### src/rtl/pipe_pkg.sv
// Shared pipeline types and constants for the fetch front end.
package pipe_pkg;

  localparam logic [31:0] NOP_INSTR = 32'h0000_0000;
  localparam logic [1:0]  JUMP_NONE = 2'b00;

  typedef struct packed {
    logic [31:0] pc;
    logic [31:0] instr;
    logic        fault;
  } fetch_entry_t;

  // Address and alignment of the read currently waiting on instruction memory.
  typedef struct packed {
    logic [31:0] pc;
    logic        fault;
  } fetch_tag_t;

  function automatic logic pc_misaligned(input logic [31:0] addr);
    return addr[1:0] != 2'b00;
  endfunction

endpackage

### src/rtl/fetch_fifo.sv
// Synchronous FIFO of fetch entries; head is read straight from storage.
module fetch_fifo
  import pipe_pkg::*;
#(
  parameter  int unsigned DEPTH = 4,
  localparam int unsigned CW    = $clog2(DEPTH + 1)
) (
  input  logic          clock,
  input  logic          reset,
  input  logic          flush,
  input  logic          push,
  input  fetch_entry_t  push_entry,
  input  logic          pop,
  output logic [CW-1:0] count,
  output fetch_entry_t  head
);

  localparam int unsigned PW = $clog2(DEPTH);

  fetch_entry_t  mem_q [DEPTH];
  fetch_entry_t  mem_d [DEPTH];
  logic [PW-1:0] wr_ptr_q, wr_ptr_d;
  logic [PW-1:0] rd_ptr_q, rd_ptr_d;
  logic [CW-1:0] count_q, count_d;
  logic          do_push, do_pop;

  always_comb begin
    for (int unsigned i = 0; i < DEPTH; i++) begin
      mem_d[i] = mem_q[i];
    end
    wr_ptr_d = wr_ptr_q;
    rd_ptr_d = rd_ptr_q;
    count_d  = count_q;
    do_pop   = pop && (count_q != '0);
    // A push into a full FIFO is only legal when the head leaves the same cycle.
    do_push  = push && ((count_q != CW'(DEPTH)) || do_pop);

    if (reset) begin
      for (int unsigned i = 0; i < DEPTH; i++) begin
        mem_d[i] = '0;
      end
      wr_ptr_d = '0;
      rd_ptr_d = '0;
      count_d  = '0;
    end else if (flush) begin
      wr_ptr_d = '0;
      rd_ptr_d = '0;
      count_d  = '0;
    end else begin
      if (do_push) begin
        mem_d[wr_ptr_q] = push_entry;
        wr_ptr_d        = wr_ptr_q + PW'(1);
      end
      if (do_pop) begin
        rd_ptr_d = rd_ptr_q + PW'(1);
      end
      count_d = count_q + CW'(do_push) - CW'(do_pop);
    end
  end

  always_ff @(posedge clock) begin
    for (int unsigned i = 0; i < DEPTH; i++) begin
      mem_q[i] <= mem_d[i];
    end
    wr_ptr_q <= wr_ptr_d;
    rd_ptr_q <= rd_ptr_d;
    count_q  <= count_d;
  end

  always_comb begin
    count = count_q;
    head  = mem_q[rd_ptr_q];
  end

endmodule

### src/rtl/fetch_queue.sv
// Instruction fetch queue: issues imem reads at the current PC, buffers the
// returned instructions with their PCs and hands them to decode.
module fetch_queue
  import pipe_pkg::*;
#(
  parameter int unsigned DEPTH = 4
) (
  input  logic        clock,
  input  logic        reset,
  input  logic [31:0] pc,
  input  logic [1:0]  jump,
  output logic        fetch_stall,
  output logic        imem_en,
  output logic [31:0] imem_addr,
  input  logic [31:0] imem_rdata,
  output logic        id_valid,
  input  logic        id_ready,
  output logic [31:0] id_instr,
  output logic [31:0] id_pc,
  output logic        id_fault
);

  localparam int unsigned CW = $clog2(DEPTH + 1);
  localparam int unsigned OW = CW + 1;

  logic [CW-1:0] count;
  fetch_entry_t  head;
  fetch_entry_t  push_entry;
  fetch_tag_t    tag_q, tag_d;
  logic          inflight_q, inflight_d;
  logic          flush;
  logic          pop;
  logic          issue;
  logic [OW-1:0] occupancy;

  always_comb begin
    flush     = (jump != JUMP_NONE);
    id_valid  = (count != '0);
    pop       = id_valid && id_ready;
    // Slots already claimed once this cycle's pop retires; the in-flight read
    // holds a slot so a full FIFO never sees an unplaceable return.
    occupancy = OW'(count) + OW'(inflight_q) - OW'(pop);
    issue     = !reset && !flush && (occupancy < OW'(DEPTH));

    imem_en     = issue;
    imem_addr   = {pc[31:2], 2'b00};
    fetch_stall = !issue && !flush && !reset;

    inflight_d = issue;
    tag_d      = tag_q;
    if (reset) begin
      tag_d = '0;
    end else if (issue) begin
      tag_d = '{pc: pc, fault: pc_misaligned(pc)};
    end

    push_entry = '{pc:    tag_q.pc,
                   instr: tag_q.fault ? NOP_INSTR : imem_rdata,
                   fault: tag_q.fault};

    id_instr = head.instr;
    id_pc    = head.pc;
    id_fault = head.fault;
  end

  always_ff @(posedge clock) begin
    inflight_q <= inflight_d;
    tag_q      <= tag_d;
  end

  fetch_fifo #(
    .DEPTH (DEPTH)
  ) u_fifo (
    .clock      (clock),
    .reset      (reset),
    .flush      (flush),
    .push       (inflight_q),
    .push_entry (push_entry),
    .pop        (pop),
    .count      (count),
    .head       (head)
  );

endmodule

### config.mk
export PLATFORM = ihp-sg13g2
export DESIGN_NAME = fetch_queue
export DESIGN_NICKNAME = d
export VERILOG_FILES = /design/src/rtl/pipe_pkg.sv /design/src/rtl/fetch_fifo.sv /design/src/rtl/fetch_queue.sv
export SDC_FILE = /design/constraint.sdc
export NUM_CORES = 1
export LEC_CHECK = 0
export BUFFER_PORTS_ARGS = -buffer_cell sg13g2_buf_2
export CORE_MARGIN = 18
export CORE_UTILIZATION = 45
export CTS_BUF_LIST = sg13g2_buf_8
export CTS_CLUSTER_DIAMETER = 200
export DETAILED_ROUTE_END_ITERATION = 16
export GPL_ROUTABILITY_DRIVEN = 1
export SYNTH_ARGS = -nofsm -noshare
export SYNTH_HDL_FRONTEND = slang
export SYNTH_HIERARCHICAL = 1
export SYNTH_SLANG_ARGS = --single-unit
### constraint.sdc
create_clock -name clock -period 2 [get_ports clock]
set_clock_uncertainty 0.15 [all_clocks]
set_input_delay 0.3 -clock clock [delete_from_list [all_inputs] [get_ports clock]]
set_output_delay 0.3 -clock clock [all_outputs]
set_load 0.1 [all_outputs]
==> flow_summary.toml <==
[layout]
fill_cells = 3274
drive_above_1_share_pct = 14.6
nets = 1901
areaGrowthSynthToFinish_pct = 22.1
utilization_pct = 55.8
diodes = 0
fin_cells = 1833

[synth]
yosys.area_share.xor_xnor_pct = 0.253
synth_compound_area_share_pct = 0.493
synth_comb_area_leader = "multiplexers"
yosys_register_bits = 303
synth-simple-area-share_pct = 14.8
synth_area_um2 = 28700
yosysTopAreaCell = "dfrbpq_1"
synth_top_area_share_pct = 51.7
synthTopCellsByArea = "dfrbpq_1 (52%), mux2_1 (18%), nor2b_1 (13%)"
ys.warnings.count = 4
synthMuxAreaShare_pct = 27.1
syn_area_per_cell_um2 = 22.3
synth.distinct_cells = 32
ys_seq_area_share_pct = 51.7
syn-instance-count = 1289

[power]
total_power_uw = 12200
vdd_ir_drop_max_mv = 6.42
p_leak_uw = 1.98
p_per_area_nw_per_um2 = 348

[clocking]
root_buffer = "buf_8"
cts_htree_levels = 3
clkSinkCount = 303
clk_latency_ns = 0.29
numCtsBuffers = 47
cts_tree = "done"
path_clk_slew_ns = 0.03
clockBufferDepth = 3
ctsHoldBuffers = 0

[setup_path]
cp-end-kind = "output port"
cp_slowest_cell = "dfrbpq_1"
cp_data_required_time_ns = 1.55
cp_max_fo = 7
cp.arrival_ns = 1.40
path_buf_inv = 4
crit_top_cell = "buf_2"
critPathTopFamily = "buffers and inverters"
slowest_delay_ns = 0.24
path_cells = "buf_4, buf_2, buf_2, mux4_1, buf_2"
critPathKind = "register to output port"
startpoint_type = "register"

[sta]
drv_fanout = 0
max_freq_ghz = 0.541
slew_viol_final = 0
fin_ws_ns = 0.152
setup_viol = 0
hold_violations = 0
rsz0062_at_grt = "no"
worst_slew_pin_slew_ns = 0.326
fin_crit_sh_pct = 92.4
fin_crit_ns = 1.85
tns_ns = 0
relSlewSlack_pct = 87.0

[status]
status = "finished clean"

[placement]
dp_slack_ns = 0.113
post-place-cells = 1782
numPortBuffers = 166
gp_congestion = 0.517
dpl.hpwl_mm = 38.1

[floorplanning]
die_y_um = 289
die_area_um2 = 83300
n_tap_cell = 0
core-area_um2 = 62900
top_level_ports = 169
std_cell_rows = 66
die_w_um = 289
floorplan.initialDensity_pct = 45.7

[grt]
grt_max_degree = 9
grt_usage_pct = 7.71
grt-ovfl-total = 0
grt_antenna_before_repair = 0
grt_pass1_wl_mm = 76.9
grt_pass1_vias = 11100

[route]
vias_per_cell = 5.41
detail-route-antenna-nets = 0
drc = 0
drt_iter0_drc = 357
vias = 9908
drt-total-wl_mm = 49.3
drt_first_pass_iters = 4
routedWlPerCell_um = 26.9

[job]
maxCapViolCount = 0

[worst_hold_path]
min_path_type = "primary input to register"
-- worst register-to-register path, stage delays in order (launching register included) --
cell	delay, ns
dfrbpq_1	0.20
or3_1	0.18
and2_1	0.15
nand2b_1	0.15
or2_2	0.17
nand4_1	0.09
buf_1	0.17
buf_1	0.24
mux2_1	0.21
-- area by class of cell --
type                            instances  area [um2]  area share [%]
Sequential cell                       303       14800            42.3
Clock inverter                          1        5.44          0.0155
Inverter                                3        16.3          0.0465
Timing Repair Buffer                  330        4620            13.2
Multi-Input combinational cell        842       12200            34.9
Clock buffer                           49        1160            3.29
Tie cell                              305        2210            6.31
-- cells in the mapped netlist --
cell      number
tielo          1
nand4_1        3
or2_1          5
nand2b_1       5
nor4_2         1
tiehi          2
nor2_1         9
a221oi_1       1
or2_2          1
xor2_1         3
mux4_1        65
inv_1          3
buf_1         89
nand3_1        2
and3_1         1
nor3_1         1
o21ai_1        9
nor2b_1      425
and2_1         6
buf_16         3
mux2_2         2
a21oi_1        5
nand3b_1       2
xnor2_1        2
dfrbpq_1     303
nor4_1         1
or3_1          2
nand2_1        1
mux2_1       290
buf_8         27
buf_4          5
buf_2         14
-- cell usage in the layout, fill, tap and decap left out, types with 3 or more instances in the layout --
cell type	instances
a21oi_1	5
and2_1	6
buf_1	115
buf_16	45
buf_2	147
buf_4	15
buf_8	57
dfrbpq_1	303
inv_1	4
mux2_1	290
mux4_1	65
nand2b_1	5
nand4_1	3
nor2_1	9
nor2b_1	425
o21ai_1	9
or2_1	5
tiehi	303
xor2_1	3
-- power by group --
part	switching, uW	total [uW]	internal (uW)
sequential	14.4	8260	8250
clock	1500	3310	1810
combinational	410	641	231
-- registers in the layout (all words and copies together), names as in the netlist, named ones only --
name / cells
push_entry: 33
inflight_q: 1
u_fifo/count: 3
u_fifo/rd_ptr_q: 2
u_fifo/mem_q: 260
u_fifo/wr_ptr_q: 2
-- logic make-up after synthesis --
| group | Yosys count |
|---|---|
| AOI/OAI and AO/OA | 15 |
| DFF | 303 |
| and+or+nand+nor | 465 |
| xor gates and xnor gates | 5 |
| buffers and inverters | 141 |
| muxes | 357 |
| other | 3 |
-- layer usage --
layer	wire, um	global-route usage [%]	vias to the layer above
Metal4	202	0	0
Metal5	0	0	-
Metal3	22200	12.9	38
Metal1	-	-	5449
Metal2	26900	18.6	4421
-- final timing paths --
| check | cells past startpoint | slack, ns | startpoint | to |
|---|---|---|---|---|
| setup / recovery | 5 | 0.15 | register | id_instr[30] |
| hold / removal | 3 | 0.13 | pc[13] | push_entry[46] |
| setup reg to reg | 8 | 0.16 | u_fifo/count[1] | u_fifo/mem_q[1][30] |
| hold reg to reg | 2 | 0.18 | u_fifo/rd_ptr_q[1] | u_fifo/rd_ptr_q[1] |
-- stage by stage --
step	hold slack (ns)	cell area, um2
global placement	0.169	33900
finish	0.127	35100
detailed placement	0.176	33900
global route	0.0878	35100
CTS	0.0903	35100
floorplan	0.154	30900
-- timing repair --
| action | 4_1_cts | 5_1_grt |
|---|---|---|
| gates resized for setup | 0 | 5 |
| setup buffers | 0 | 1 |
| setup endpoints to repair | 0 | 9 |
Power figures use the tool's default switching activity.
